==> src/rtl/control_state_machine.sv <==
// rtl/control_state_machine.sv - multicycle main control FSM with halt, illegal-opcode and debug counters
// Drives the control decoder state input; instr_done marks the final step of each instruction.

module control_state_machine #(
    parameter int COUNT_WIDTH     = 32,
    parameter bit HALT_ON_ILLEGAL = 1'b1
) (
    input  logic                   clk,
    input  logic                   reset,
    input  logic [5:0]             opcode,
    input  logic                   halt_req,
    output logic [3:0]             state,
    output logic                   instr_done,
    output logic                   halted,
    output logic                   illegal_op,
    output logic [COUNT_WIDTH-1:0] cycle_count,
    output logic [COUNT_WIDTH-1:0] instr_count
);

    typedef enum logic [3:0] {
        S_IF                   = 4'd0,
        S_REGISTER_FETCH       = 4'd1,
        S_IMMEDIATE_INJECTION2 = 4'd2,
        S_ALU_R3               = 4'd3,
        S_ALU_RI3              = 4'd4,
        S_ALU4                 = 4'd5,
        S_BRANCH3              = 4'd6,
        S_MEMORY_REF3          = 4'd7,
        S_LOAD4                = 4'd8,
        S_STORE4               = 4'd9,
        S_LOAD5                = 4'd10,
        S_JUMP3                = 4'd11,
        S_HALT                 = 4'd12
    } state_t;

    localparam logic [COUNT_WIDTH-1:0] CNT_ONE = {{(COUNT_WIDTH-1){1'b0}}, 1'b1};

    state_t                 state_q;
    logic                   illegal_q;
    logic [COUNT_WIDTH-1:0] cycle_count_q;
    logic [COUNT_WIDTH-1:0] instr_count_q;
    logic [COUNT_WIDTH-1:0] cycle_count_d;
    logic [COUNT_WIDTH-1:0] instr_count_d;

    state_t rf_target_d;
    logic   op_illegal;
    logic   final_step;

    // Opcode class decode; only consulted while in REGISTER_FETCH.
    always_comb begin
        rf_target_d = S_IF;
        op_illegal  = 1'b0;
        casez (opcode)
            6'b00????: rf_target_d = S_ALU_R3;
            6'b01????: rf_target_d = S_ALU_RI3;
            6'b100???: rf_target_d = S_MEMORY_REF3;
            6'b101???: rf_target_d = S_BRANCH3;
            6'b110000: rf_target_d = S_JUMP3;
            6'b110001: rf_target_d = S_IMMEDIATE_INJECTION2;
            6'b111111: rf_target_d = S_HALT;
            default: begin
                op_illegal  = 1'b1;
                rf_target_d = HALT_ON_ILLEGAL ? S_HALT : S_IF;
            end
        endcase
    end

    // An illegal opcode retired as a NOP makes REGISTER_FETCH the final step.
    always_comb begin
        final_step = 1'b0;
        case (state_q)
            S_ALU4, S_BRANCH3, S_STORE4, S_LOAD5, S_JUMP3, S_IMMEDIATE_INJECTION2:
                final_step = 1'b1;
            S_REGISTER_FETCH:
                final_step = op_illegal && !HALT_ON_ILLEGAL;
            default:
                final_step = 1'b0;
        endcase
    end

    always_comb begin
        cycle_count_d = cycle_count_q;
        instr_count_d = instr_count_q;
        if (state_q != S_HALT) begin
            cycle_count_d = cycle_count_q + CNT_ONE;
        end
        if (final_step) begin
            instr_count_d = instr_count_q + CNT_ONE;
        end
    end

    always_ff @(posedge clk) begin
        if (reset) begin
            state_q       <= S_IF;
            illegal_q     <= 1'b0;
            cycle_count_q <= '0;
            instr_count_q <= '0;
        end else begin
            cycle_count_q <= cycle_count_d;
            instr_count_q <= instr_count_d;
            if (final_step) begin
                state_q <= halt_req ? S_HALT : S_IF;
            end else begin
                case (state_q)
                    S_IF:             state_q <= S_REGISTER_FETCH;
                    S_REGISTER_FETCH: begin
                        state_q <= rf_target_d;
                        if (op_illegal) begin
                            illegal_q <= 1'b1;
                        end
                    end
                    S_ALU_R3,
                    S_ALU_RI3:        state_q <= S_ALU4;
                    S_MEMORY_REF3:    state_q <= opcode[2] ? S_STORE4 : S_LOAD4;
                    S_LOAD4:          state_q <= S_LOAD5;
                    S_HALT:           state_q <= S_HALT;
                    default:          state_q <= S_IF;
                endcase
            end
        end
    end

    assign state       = state_q;
    assign instr_done  = final_step;
    assign halted      = (state_q == S_HALT);
    assign illegal_op  = illegal_q;
    assign cycle_count = cycle_count_q;
    assign instr_count = instr_count_q;

endmodule
==> config.mk <==
export PLATFORM = ihp-sg13g2
export DESIGN_NAME = control_state_machine
export DESIGN_NICKNAME = d
export VERILOG_FILES = /design/src/rtl/control_state_machine.sv
export SDC_FILE = /design/constraint.sdc
export NUM_CORES = 1
export LEC_CHECK = 0
export BUFFER_PORTS_ARGS = -buffer_cell sg13g2_buf_2
export CORE_UTILIZATION = 60
export CTS_BUF_LIST = sg13g2_buf_4
export DETAILED_ROUTE_END_ITERATION = 10
export GPL_TIMING_DRIVEN = 0
export HOLD_SLACK_MARGIN = 0.15
export MAX_ROUTING_LAYER = Metal4
export PLACE_DENSITY_LB_ADDON = 0.1
export SLEW_MARGIN = 30
export SYNTH_ARGS = -nofsm -noshare
export SYNTH_HDL_FRONTEND = slang
export SYNTH_SLANG_ARGS = --single-unit
==> constraint.sdc <==
create_clock -name clk -period 3.75 [get_ports clk]
set_clock_uncertainty 0.15 [all_clocks]
set_input_delay 0.75 -clock clk [delete_from_list [all_inputs] [get_ports clk]]
set_output_delay 0.75 -clock clk [all_outputs]
set_load 0.05 [all_outputs]
=== After elaboration in Yosys (flattened, before gate mapping) ===
Index checks and enable logic that the tools add are counted.

* $add $sub $neg: 2
* Equality and inequality tests: 19
* Multiplexer cells: 6
* Bitwise gates (word level): 2
* Reduce and logical (&&, ||, !) cells: 6

{| class="wikitable"
|+ Operators with widths
! kind !! number
|-
| $add A32 B1 Y32 const B || 2
|-
| $pmux W4 S6 || 2
|-
| $eq A4 B4 Y1 const B || 5
|-
| $eq A6 B6 Y1 const B || 3
|-
| $eq A4 B3 Y1 const B || 4
|-
| $eq A4 B2 Y1 const B || 2
|-
| $mux W4 || 2
|-
| $reduce_or A7 Y1 || 1
|-
| $eq A3 B3 Y1 const B || 2
|-
| $reduce_or A6 Y1 || 1
|-
| $eq A4 B1 Y1 const B || 1
|-
| $logic_not A4 Y1 || 1
|-
| $ne A4 B4 Y1 const B || 1
|-
| $reduce_and A3 Y1 || 1
|-
| $eq A2 B1 Y1 const B || 1
|-
| $logic_not A2 Y1 || 1
|-
| $mux W1 || 2
|-
| $not A1 Y1 || 2
|-
| $reduce_or A2 Y1 || 1
|}

* Register bits after elaboration: 69
* Bits of input ports: 9
* Output and inout port bits: 71

=== Longest topological paths before layout ===
Gate-level depths: netlist of run 1.

* Depth in word-level cells: 5
* Mapped depth: 9
* Mapped depth without buffers: 5

=== Worst setup path before layout of run 1 ===
No wires, ideal clock.

* Path type: flip-flop to output port
* Start: reg state_q[2], in the netlist state[2]
* End: out instr_done
* Arrival: 1.187 ns
* Required time: 2.850 ns
* Slack: 1.663 ns
* Stages on the path, launching flop included: 4
* Path buffers: 1
* Cells stage by stage: dfrbpq_1 -> buf_4 -> nand2_1 -> a221oi_1

* Cells in the longest elaborated chain, start to end: 3

{| class="wikitable"
|+ Ends and longest elaborated chain
! item !! RTL line !! source
|-
| start: declaration || 38 || <nowiki>state_t state_q;</nowiki>
|-
| start signal: assignment || 102 || <nowiki>state_q <= halt_req ? S_HALT : S_IF;</nowiki>
|-
| start signal: assignment || 107 || <nowiki>state_q <= rf_target_d;</nowiki>
|-
| start signal: assignment || 114 || <nowiki>S_MEMORY_REF3: state_q <= opcode[2] ? S_STORE4 : S_LOAD4;</nowiki>
|-
| $eq A4 B3 Y1, or another cell as far along || 71 || <nowiki>case (state_q)</nowiki>
|-
| $reduce_or A6 Y1 * || 71 ||
|-
| $mux W1 * || 71 ||
|-
| end: declaration || 13 || <nowiki>output logic instr_done,</nowiki>
|}

Every way passes the cells marked *; elsewhere a longest branch is shown, timed or not.

=== Final worst setup path of run 1 ===
Ends and elaborated chain as after synthesis.

==> metrics.md, run 1 <==
| Metric | Value |
|---|---|
| Yosys cell types | 36 |
| Maxcap violations | 0 |
| Starting Density | 62.5% |
| Failing checks | fanout limit |
| Crit Path Max Fanout | 8 |
| RePlAce Congestion | roughly 0.64 |
| Crit. End Element | output port |
| Core Area | around 12000 um^2 |
| RSZ-0062 raised after global routing | false |
| Setup ws final | around 1.5 ns |
| Dominant synthesized flop cell | dfrbpq_1 |
| Tapcells | 0 |
| Hold_ws | 0.161 ns |
| Min Tclk post-route | approximately 2.3 ns |
| Final hold vios | 0 |
| Chip width | ~140 um |
| Max-fanout violation count | 1 |
| 1st-iter DRT viols | ~210 |
| Tcrit/Tclk final | 60.7% |
| Port Buffer Count | slightly below 80 |
| First-pass DRT Iterations | 5 |
| DR vias/cell | around 5.7 |
| Power per cell area | ~190 nW/um^2 |
| XOR/XNOR share of the synthesized area | between 6 and 7% |
| Clock Sinks | between 60 and 70 |
| Peak VDD IR | 2.67 mV |
| Place WS | approximately 1.8 ns |
| Routed via count | ~3.6k |
| Post-synth top area cell | dfrbpq_1 |
| Mux cell area share after synthesis | 1.53% |
| Slew margin rel. | ~88% |
| Total CTS buffers | 17 |
| Site Rows | 28 |
| Final #Nets | 640 |
| Worst-Margin Slew | a little over 0.3 ns |
| DIE HEIGHT | approximately 140 um |
| Slew Limit Fails | 0 |
| Area growth syn-to-layout | 22.8% |
| Fmax | 0.439 GHz |
| Antenna cell count | 0 |
| GR Util All Layers | between 10% and 20% |
| Post-synthesis simple-gate area fraction | between 20% and 30% |
| CTS H-tree lvls | 4 |
| Vias in the first global route | around 3.6k |
| Critical Path RT | 2.85 ns |
| Setup repair bufs after CTS | 0 |
| Worst Path Arrival | 1.38 ns |
| TritonCTS clock tree | built |
| Top post-synthesis cells by area | dfrbpq_1, nor2_1, a21oi_1 |
| Worst skew pair latency | 0.28 ns |
| Kind of critical path | flip-flop to output port |
| Largest net degree at the start of global routing | 17 |
| Status | complete, but fails checks |
| Average size of a mapped cell | between 15 and 20 um^2 |
| Cell Area, Synth | ~7200 um^2 |
| Total gr overflow | 0 |
| Largest family of logic cells by synthesized area | simple AND/OR/NAND/NOR gates |
| CP Launch Type | flip-flop |
| Sequential fraction of the synthesis area | a little under half |
| Post-DP HPWL | ~11000 um |
| Total routed wirelength | around 14000 um |
| Fin Setup TNS | 0 ns |
| WL per Instance | about 22 um |
| Yosys reg bits | roughly 70 |
| Hold Path Class | flip-flop to flip-flop |
| Initial antenna violation count | 0 |
| Post-synthesis cell count | between 400 and 500 |
| Drt drc | 0 |
| First-pass GRT wire length | about 23000 um |
| Clock slew at reported path FFs | 0.04 ns |
| Compound-Gate Fraction of Synth Area | 9.46% |
| I/O pins | 80 |
| Post_cts resized | 0 |
| Die ar. | ~21000 um^2 |
| Ys Warns | 1 |
| Max clock buf depth | 2 |
| Clk Tree Root Cell | buf_4 |
| Share of layout cells above drive strength 1 | between 10% and 20% |
| Post-DRT Antenna Nets | 0 |
| Setup violators final | 0 |
| Share of the synthesized area in the top cell type | between 40 and 50% |
| Lkg Pwr | 214 nW |
| Hold_buf cts | 0 |
logic make-up after synthesis:
group | after synthesis
compound gates | 72
buf+inv | 54
flops | 69
mux | 6
other cells | 1
xor+xnor | 34
simple gates | 210
state kept, by name (all words and copies together), names as in the netlist:
| register | flops |
|---|---|
| cycle_count | 32 |
| state | 4 |
| illegal_op | 1 |
| instr_count | 32 |
final cells by class:
type                            count  area [um^2]
Clock buffer                       17          247
Fill cell                         521         2700
Timing Repair Buffer               98          853
Multi-Input combinational cell    322         3300
Buffer                             35          439
Tie cell                           69          501
Clock inverter                     11         59.9
Sequential cell                    69         3380
Inverter                           19          103
final timing paths:
check,from,endpoint,depth (start not counted),slack [ns]
worst max register to register,state[1]$_SDFF_PP0_,instr_count[26]$_SDFFE_PP0P_,10,1.77
worst max-delay path,state[2]$_SDFF_PP0_,instr_done,5,1.47
worst min-delay path,illegal_op$_SDFFE_PP0P_,illegal_op$_SDFFE_PP0P_,2,0.16
worst min register to register,illegal_op$_SDFFE_PP0P_,illegal_op$_SDFFE_PP0P_,2,0.16
power by group:
part | switching, mW | total, mW | internal, mW
combinational | 0.158 | 0.259 | 0.101
clock | 0.171 | 0.345 | 0.173
sequential | 0.0189 | 1.05 | 1.03
worst max-delay path, cell delays in order (launching register included):
cell	delay (ns)
dfrbpq_1	0.23
buf_4	0.12
buf_1	0.17
nand2_1	0.11
a221oi_1	0.25
buf_2	0.22
metrics by stage:
step | util [%] | total power [mW] | std cells | cell area, um^2
6_report | 76.7 | 1.65 | 640 | 8890
5_1_grt | 76.7 | 1.72 | 640 | 8890
4_1_cts | 76.7 | 1.66 | 640 | 8890
3_5_place_dp | 74.1 | 1.32 | 612 | 8580
3_3_place_gp | 72.8 | 1.30 | 592 | 8440
2_1_floorplan | - | 1.25 | 514 | 7730
cell usage after synthesis (all sizes together), types with 15 or more instances:
| cell | instances |
|---|---|
| or3 | 16 |
| a21oi | 35 |
| buf | 33 |
| dfrbpq | 69 |
| xnor2 | 19 |
| xor2 | 15 |
| nor2 | 49 |
| inv | 19 |
| nand3 | 28 |
| nand2 | 25 |
| nor4 | 15 |
| nand4 | 24 |
| o21ai | 30 |
cell usage in the layout, fill, tap and decap left out, drive strengths merged:
cell type      n
dfrbpq        69
mux2           6
nand2         25
and4           6
nor2b          9
tiehi         69
a21oi         35
nand3         28
and2          10
a221oi         3
or2            4
nor3           9
xnor2         19
nor4          15
nor2          49
inv           30
nand4         24
o21ai         30
nand2b         3
or4            4
a21o           4
or3           16
and3           5
xor2          15
dlygate4sd2    2
nand3b         3
buf          148
per-layer routing:
layer   routed length (um)  part of all wire, %  GRT usage (%)  vias to the layer above
Metal5                   0                    0              -                        -
Metal2                7610                   54           25.0                     1602
Metal3                5780                   41           13.3                      105
Metal4                 674                  4.8          0.371                        0
Metal1                   -                    -              -                     1924
Power figures use the tool's default switching activity.
==> run 2: changes to the inputs <==
- CORE_UTILIZATION: 60 -> 58
- clock period: 3.75 -> 2.1 ns (I/O delays scaled with it)
==> run 2 against run 1 <==
Against the previous run: die area rose by 2.6%; critical path type is now flip-flop to flip-flop; critical path depth grew 6; sequential share of layout area is 0.16 points lower; the flow still finishes with violations (fanout limit).
==> metrics.md, run 2 (synthesized netlist as in run 1, its figures left out) <==
| Metric | Value |
|---|---|
| DIE HEIGHT | 147 um (+1.3%) |
| R2R setup slack | 0.14 ns (-1.63 ns) |
| Area growth syn-to-layout | 23.4% |
| Crit path depth | 11 (+6) |
| GR Util All Layers | 13.0% (+0.032 points) |
| Initial antenna violation count | 0 (unchanged) |
| Worst-path cell chain | buf_8 > buf_1 > nor2b_2 > a221oi_1 > buf_4 > buf_16 > buf_1 > nand3_1 > buf_4 > nor3_1 > mux2_1 |
| CP max stage delay | 0.20 ns (-0.05 ns) |
| Clock slew at reported path FFs | 0.04 ns (about the same) |
| Post-DRT Antenna Nets | 0 (unchanged) |
| Site Rows | 29 (+3.6%) |
| Port Buffer Count | 78 (unchanged) |
| R2r startpoint | state[3]$_SDFF_PP0_ |
| Final hold vios | 0 (unchanged) |
| Power per cell area | 332 nW/um^2 (+79%) |
| Final Power | 2.97 mW (+79%) |
| Share of layout cells above drive strength 1 | 18.5% (+0.069 points) |
| Routed via count | 3669 (+1.0%) |
| TritonCTS clock tree | built |
| Die ar. | 21500 um^2 (+2.6%) |
| Worst-Margin Slew | 0.329 ns (+0.0205 ns) |
| Peak VDD IR | 3.20 mV (+20%) |
| Worst skew pair latency | 0.29 ns (about the same) |
| DR vias/cell | 5.71 (+0.58%) |
| Critical Path RT | 2.12 ns (-0.73 ns) |
| Filler instances | 602 (+16%) |
| 1st-iter DRT viols | 285 (+36%) |
| Max-fanout violation count | 1 (unchanged) |
| Crit Path Max Fanout | 8 (unchanged) |
| Hold Path Class | flip-flop to flip-flop |
| Status | complete, but fails checks |
| CP Launch Type | flip-flop |
| Chip width | 147 um (+1.3%) |
| Clk Tree Root Cell | buf_4 |
| Tapcells | 0 (unchanged) |
| Clock Sinks | 69 (unchanged) |
| Slowest cell on the critical path | dfrbpq_1 |
| Antenna cell count | 0 (unchanged) |
| Vias in the first global route | 3673 (+1.9%) |
| Worst setup path startpoint | state[3]$_SDFF_PP0_ |
| Final #Nets | 643 (+0.47%) |
| Kind of critical path | flip-flop to flip-flop |
| Largest net degree at the start of global routing | 17 (unchanged) |
| Max clock buf depth | 2 (unchanged) |
| Crit. End Element | flip-flop |
| First-pass DRT Iterations | 4 (-1) |
| Slew margin rel. | 86.9% (-0.82 points) |
| WL per Instance | 22.2 um (+1.2%) |
| RSZ-0062 raised after global routing | false |
| I/O pins | 80 (unchanged) |
| Worst Setup EP | instr_count[31]$_SDFFE_PP0P_ |
| R2R depth | 11 (+1) |
| Crit path max-delay family | buffers and inverters |
| Maxcap violations | 0 (unchanged) |
| R2R Path End | instr_count[31]$_SDFFE_PP0P_ |
| Slew Limit Fails | 0 (unchanged) |
| Core Area | 12200 um^2 (+5.4%) |
| Tcrit/Tclk final | between 90% and 100% |
| Setup violators final | 0 (unchanged) |
| Final Core Density | 73.1% (-3.6 points) |
| Fmax | around 0.51 GHz |
| Failing checks | fanout limit |
| Post_cts resized | 0 (unchanged) |
| Most common cell after layout, fill and taps aside | buf_2 |
| RePlAce Congestion | 0.608 (-5.5%) |
| Lkg Pwr | 245 nW (+14%) |
| Drt drc | 0 (unchanged) |
| Total CTS buffers | 17 (unchanged) |
| Total gr overflow | 0 (unchanged) |
| Fin Setup TNS | 0 ns (unchanged) |
| Worst Path Arrival | 1.98 ns (+0.60 ns) |
| Commonest cells after routing, fill and taps aside | buf_2, dfrbpq_1, tiehi, nor2_1, buf_1 |
| Starting Density | 59.3% (-3.2 points) |
| Total routed wirelength | 14300 um (+1.7%) |
| First-pass GRT wire length | 23000 um (+1.4%) |
| Post-DP HPWL | 11400 um (+1.3%) |
| Worst path bufs/invs | 6 (+3) |
| CTS H-tree lvls | 4 (unchanged) |
| Min Tclk post-route | between 1.5 and 2 ns |
run 2: cell type report:
cell class              instances  area [um^2]  area share [%]
plain buffers                  35          439            4.92
multi-input cells             322         3300            37.0
clock buffers                  17          247            2.76
repair buffers                101          891            9.98
inverters                      19          103            1.16
clock inverters                11         59.9           0.671
tie cells                      69          501            5.61
flip-flops and latches         69         3380            37.9
run 2: report_power, final:
| part | switching [mW] | internal (mW) |
|---|---|---|
| Clock | 0.321 | 0.310 |
| Sequential | 0.0316 | 1.84 |
| Combinational | 0.284 | 0.182 |
| Total | 0.637 | 2.33 |
run 2: worst register-to-register path, delay by kind of cell, from the launching register on:
family	cells	stage delay [ns]
buffers and inverters	6	0.75
AND/OR/NAND/NOR	3	0.39
flip-flops	1	0.20
multiplexers	1	0.19
AO/OA/AOI/OAI	1	0.17
run 2: how the worst min path moves through the flow:
stage                            startpoint                       to  slack (ns)  cells after the start
floorplan           illegal_op$_SDFFE_PP0P_  illegal_op$_SDFFE_PP0P_        0.27                      2
global placement    illegal_op$_SDFFE_PP0P_  illegal_op$_SDFFE_PP0P_        0.14                      2
detailed placement  illegal_op$_SDFFE_PP0P_  illegal_op$_SDFFE_PP0P_        0.15                      2
CTS                 illegal_op$_SDFFE_PP0P_  illegal_op$_SDFFE_PP0P_        0.16                      2
global route        illegal_op$_SDFFE_PP0P_  illegal_op$_SDFFE_PP0P_        0.18                      2
finish              illegal_op$_SDFFE_PP0P_  illegal_op$_SDFFE_PP0P_        0.16                      2
run 2: timing repair:
item                                    4_1_cts  5_1_grt
hold endpoints to repair                      2        0
setup buffers                                 0        2
endpoints found under the setup margin        0        3
hold buffers                                  1        0
run 2: per-layer routing:
metal	wire length, um	up-vias	track usage [%]
Metal1	-	1925	-
Metal2	7910	1628	25.0
Metal3	5810	116	13.2
Metal4	580	0	0.579
Metal5	0	-	-
run 2: stage by stage:
stage                     setup slack (ns)  hold WS [ns]  cells  area, um^2
after floorplan                      0.343         0.274    514        7730
after global routing                0.0124         0.184    643        8930
after detailed placement            0.0731         0.149    612        8580
final                                0.141         0.159    643        8930
after CTS                           0.0458         0.161    641        8900
after global placement               0.450         0.142    592        8440
==> run 3: changes to the inputs <==
- REMOVE_ABC_BUFFERS: unset -> 1
==> run 3 against run 2 <==
Against the previous run: the flow still finishes with violations (fanout limit); critical path depth is 2 lower; clock power hardly changed; final cell count is 3.1% lower; global-route usage is 1.1 points lower; worst setup slack better by 0.029 ns; sequential cell count stayed put; sequential share of layout area is 1.5 points higher; clock-buffer cell count stayed put; design area is 3.8% lower; utilization is 2.8 points lower; hold slack worse by 0.0010 ns; wire length is 7.8% lower.
==> metrics.md, run 3 (synthesized netlist as in run 1, its figures left out) <==
| Metric | Value |
|---|---|
| Lkg Pwr | 259 nW (+5.8%) |
| Placed Cells incl. Taps | 591 (-3.4%) |
| Kind of critical path | flip-flop to flip-flop |
| Setup repair bufs after CTS | 0 (unchanged) |
| RePlAce Congestion | 0.654 (+7.6%) |
| First-pass GRT wire length | 21400 um (-7.1%) |
| CP max stage delay | 0.22 ns (+0.02 ns) |
| Initial antenna violation count | 0 (unchanged) |
| Starting Density | 59.3% (unchanged) |
| Crit path max-delay family | buffers and inverters |
| Antenna cell count | 0 (unchanged) |
| Post_cts resized | 0 (unchanged) |
| Clock Sinks | 69 (unchanged) |
| Non-filler instance count after layout | 623 (-3.1%) |
| Setup ws final | 0.170 ns (+0.0290 ns) |
| Failing checks | fanout limit |
| Slew Limit Fails | 0 (unchanged) |
| Worst Path Arrival | 1.95 ns (-0.03 ns) |
| Slew margin rel. | 87.4% (+0.53 points) |
| Combinational fraction of design power | 14.0% (-1.7 points) |
| Port Buffer Count | 79 (+1.3%) |
| Max-fanout violation count | 1 (unchanged) |
| Slowest cell on the critical path | or4_1 |
| Setup violators final | 0 (unchanged) |
| NetSw | 0.624 mW (-2.0%) |
| Status | complete, but fails checks |
| Area growth syn-to-layout | 18.7% |
| Hold_ws | 0.158 ns (-0.00103 ns) |
| Crit Path Max Fanout | 8 (unchanged) |
| Sequential Power Share | 64.1% (+1.1 points) |
| Commonest cells after routing, fill and taps aside | buf_2, dfrbpq_1, tiehi, nor2_1, buf_1 |
| Worst-Margin Slew | 0.316 ns (-0.0133 ns) |
| Final #Nets | 623 (-3.1%) |
| Total CTS buffers | 17 (unchanged) |
| Post-DP HPWL | 10200 um (-9.8%) |
| Site Rows | 29 (unchanged) |
| Worst path bufs/invs | 4 (-2) |
| Final Power | 2.90 mW (-2.2%) |
| TritonCTS clock tree | built |
| Min Tclk post-route | 1.93 ns (-0.0290 ns) |
| Clk Tree Root Cell | buf_4 |
| Power per cell area | 338 nW/um^2 (+1.6%) |
| Worst-path cell chain | buf_1 > nor2b_1 > a21o_1 > buf_1 > or4_1 > buf_1 > buf_1 > nor4_2 > mux2_1 |
| Share of layout cells above drive strength 1 | 16.5% (-2.0 points) |
| Place WS | 0.147 ns (+0.0744 ns) |
| Total gr overflow | 0 (unchanged) |
| First-pass DRT Iterations | 4 (unchanged) |
| Cell Int Power | 2.28 mW (-2.3%) |
| GR Util All Layers | 11.9% (-1.1 points) |
| Vias in the first global route | 3508 (-4.5%) |
| Max clock buf depth | 2 (unchanged) |
| WL per Instance | 21.2 um (-4.8%) |
| Net Sw Frac | 21.5% (+0.062 points) |
| 1st-iter DRT viols | 236 (-17%) |
| RSZ-0062 raised after global routing | false |
| Final hold vios | 0 (unchanged) |
| Hold_buf cts | 0 (-1) |
| CP Launch Type | flip-flop |
| CTS H-tree lvls | 4 (unchanged) |
| Routed via count | 3498 (-4.7%) |
| Critical Path RT | 2.12 ns (about the same) |
| CP most frequent cell | buf_1 |
| Most common cell after layout, fill and taps aside | buf_2 |
| Largest net degree at the start of global routing | 17 (unchanged) |
| Post-DRT Antenna Nets | 0 (unchanged) |
| Peak VDD IR | 3.67 mV (+15%) |
| Worst skew pair latency | 0.28 ns (about the same) |
| R2R setup slack | 0.17 ns (+0.03 ns) |
| Hold Path Class | flip-flop to flip-flop |
| DIE HEIGHT | 147 um (unchanged) |
| Clock slew at reported path FFs | 0.05 ns (about the same) |
| Drt drc | 0 (unchanged) |
| Core Area | 12200 um^2 (unchanged) |
| Fmax | 0.518 GHz (+1.5%) |
| DR vias/cell | 5.61 (-1.6%) |
| Filler instances | 609 (+1.2%) |
| Crit. End Element | flip-flop |
| Tapcells | 0 (unchanged) |
| Total routed wirelength | 13200 um (-7.8%) |
| I/O pins | 80 (unchanged) |
| Die ar. | 21500 um^2 (unchanged) |
| Tcrit/Tclk final | 91.9% (-1.4 points) |
| Maxcap violations | 0 (unchanged) |
| Chip width | 147 um (unchanged) |
| Clock Power Share | 21.8% (+0.5 points) |
-- run 3: cell types whose count changed in the layout (fill, tap and decap cells not counted) --
cell           previous run  this run
buf_8                     2         0
buf_1                    37        36
dlygate4sd3_1             1         0
buf_16                    2         0
dlygate4sd2_1             2         0
buf_4                    25        18
buf_2                    84        79
-- run 3: final cells by class --
type                            count  area [um^2]  area share, %
Timing Repair Buffer              116          992           11.6
Tie cell                           69          501           5.83
Clock buffer                       17          247           2.87
Inverter                           19          103           1.20
Multi-Input combinational cell    322         3300           38.5
Clock inverter                     11         59.9          0.697
Sequential cell                    69         3380           39.4
-- run 3: layer usage --
metal	up-vias	GRT usage, %	routed length (um)
Metal5	-	-	0
Metal4	0	0	254
Metal3	52	12.4	5570
Metal2	1564	23.0	7370
Metal1	1882	-	-
-- run 3: final timing paths --
kind	depth (start not counted)	to	startpoint
max	9	cycle_count[31]$_SDFFE_PP0P_	state[0]$_SDFF_PP0_
min	2	illegal_op$_SDFFE_PP0P_	illegal_op$_SDFFE_PP0P_
max reg2reg	9	cycle_count[31]$_SDFFE_PP0P_	state[0]$_SDFF_PP0_
min reg2reg	2	illegal_op$_SDFFE_PP0P_	illegal_op$_SDFFE_PP0P_
-- run 3: power by group through the flow --
stage	clock network [mW]	logic, mW	registers [mW]
6_report	0.633	0.407	1.86
5_1_grt	0.707	0.446	1.86
4_1_cts	0.654	0.406	1.86
3_5_place_dp	0	0.404	1.88
3_3_place_gp	0	0.337	1.92
2_1_floorplan	0	0.177	1.98
-- run 3: per-stage QoR --
| step | area, um^2 | setup TNS (ns) | utilization, % |
|---|---|---|---|
| floorplan | 7290 | -0.105 | - |
| global placement | 8010 | -4.62 | 65.6 |
| detailed placement | 8240 | 0 | 67.5 |
| CTS | 8550 | 0 | 70.1 |
| global route | 8590 | 0 | 70.3 |
| finish | 8590 | 0 | 70.3 |
-- run 3: worst reg2reg max path: stages, from the launching register on --
cell,delay (ns)
dfrbpq_1,0.19
buf_1,0.17
nor2b_1,0.13
a21o_1,0.14
buf_1,0.14
or4_1,0.22
buf_1,0.15
buf_1,0.17
nor4_2,0.17
mux2_1,0.18
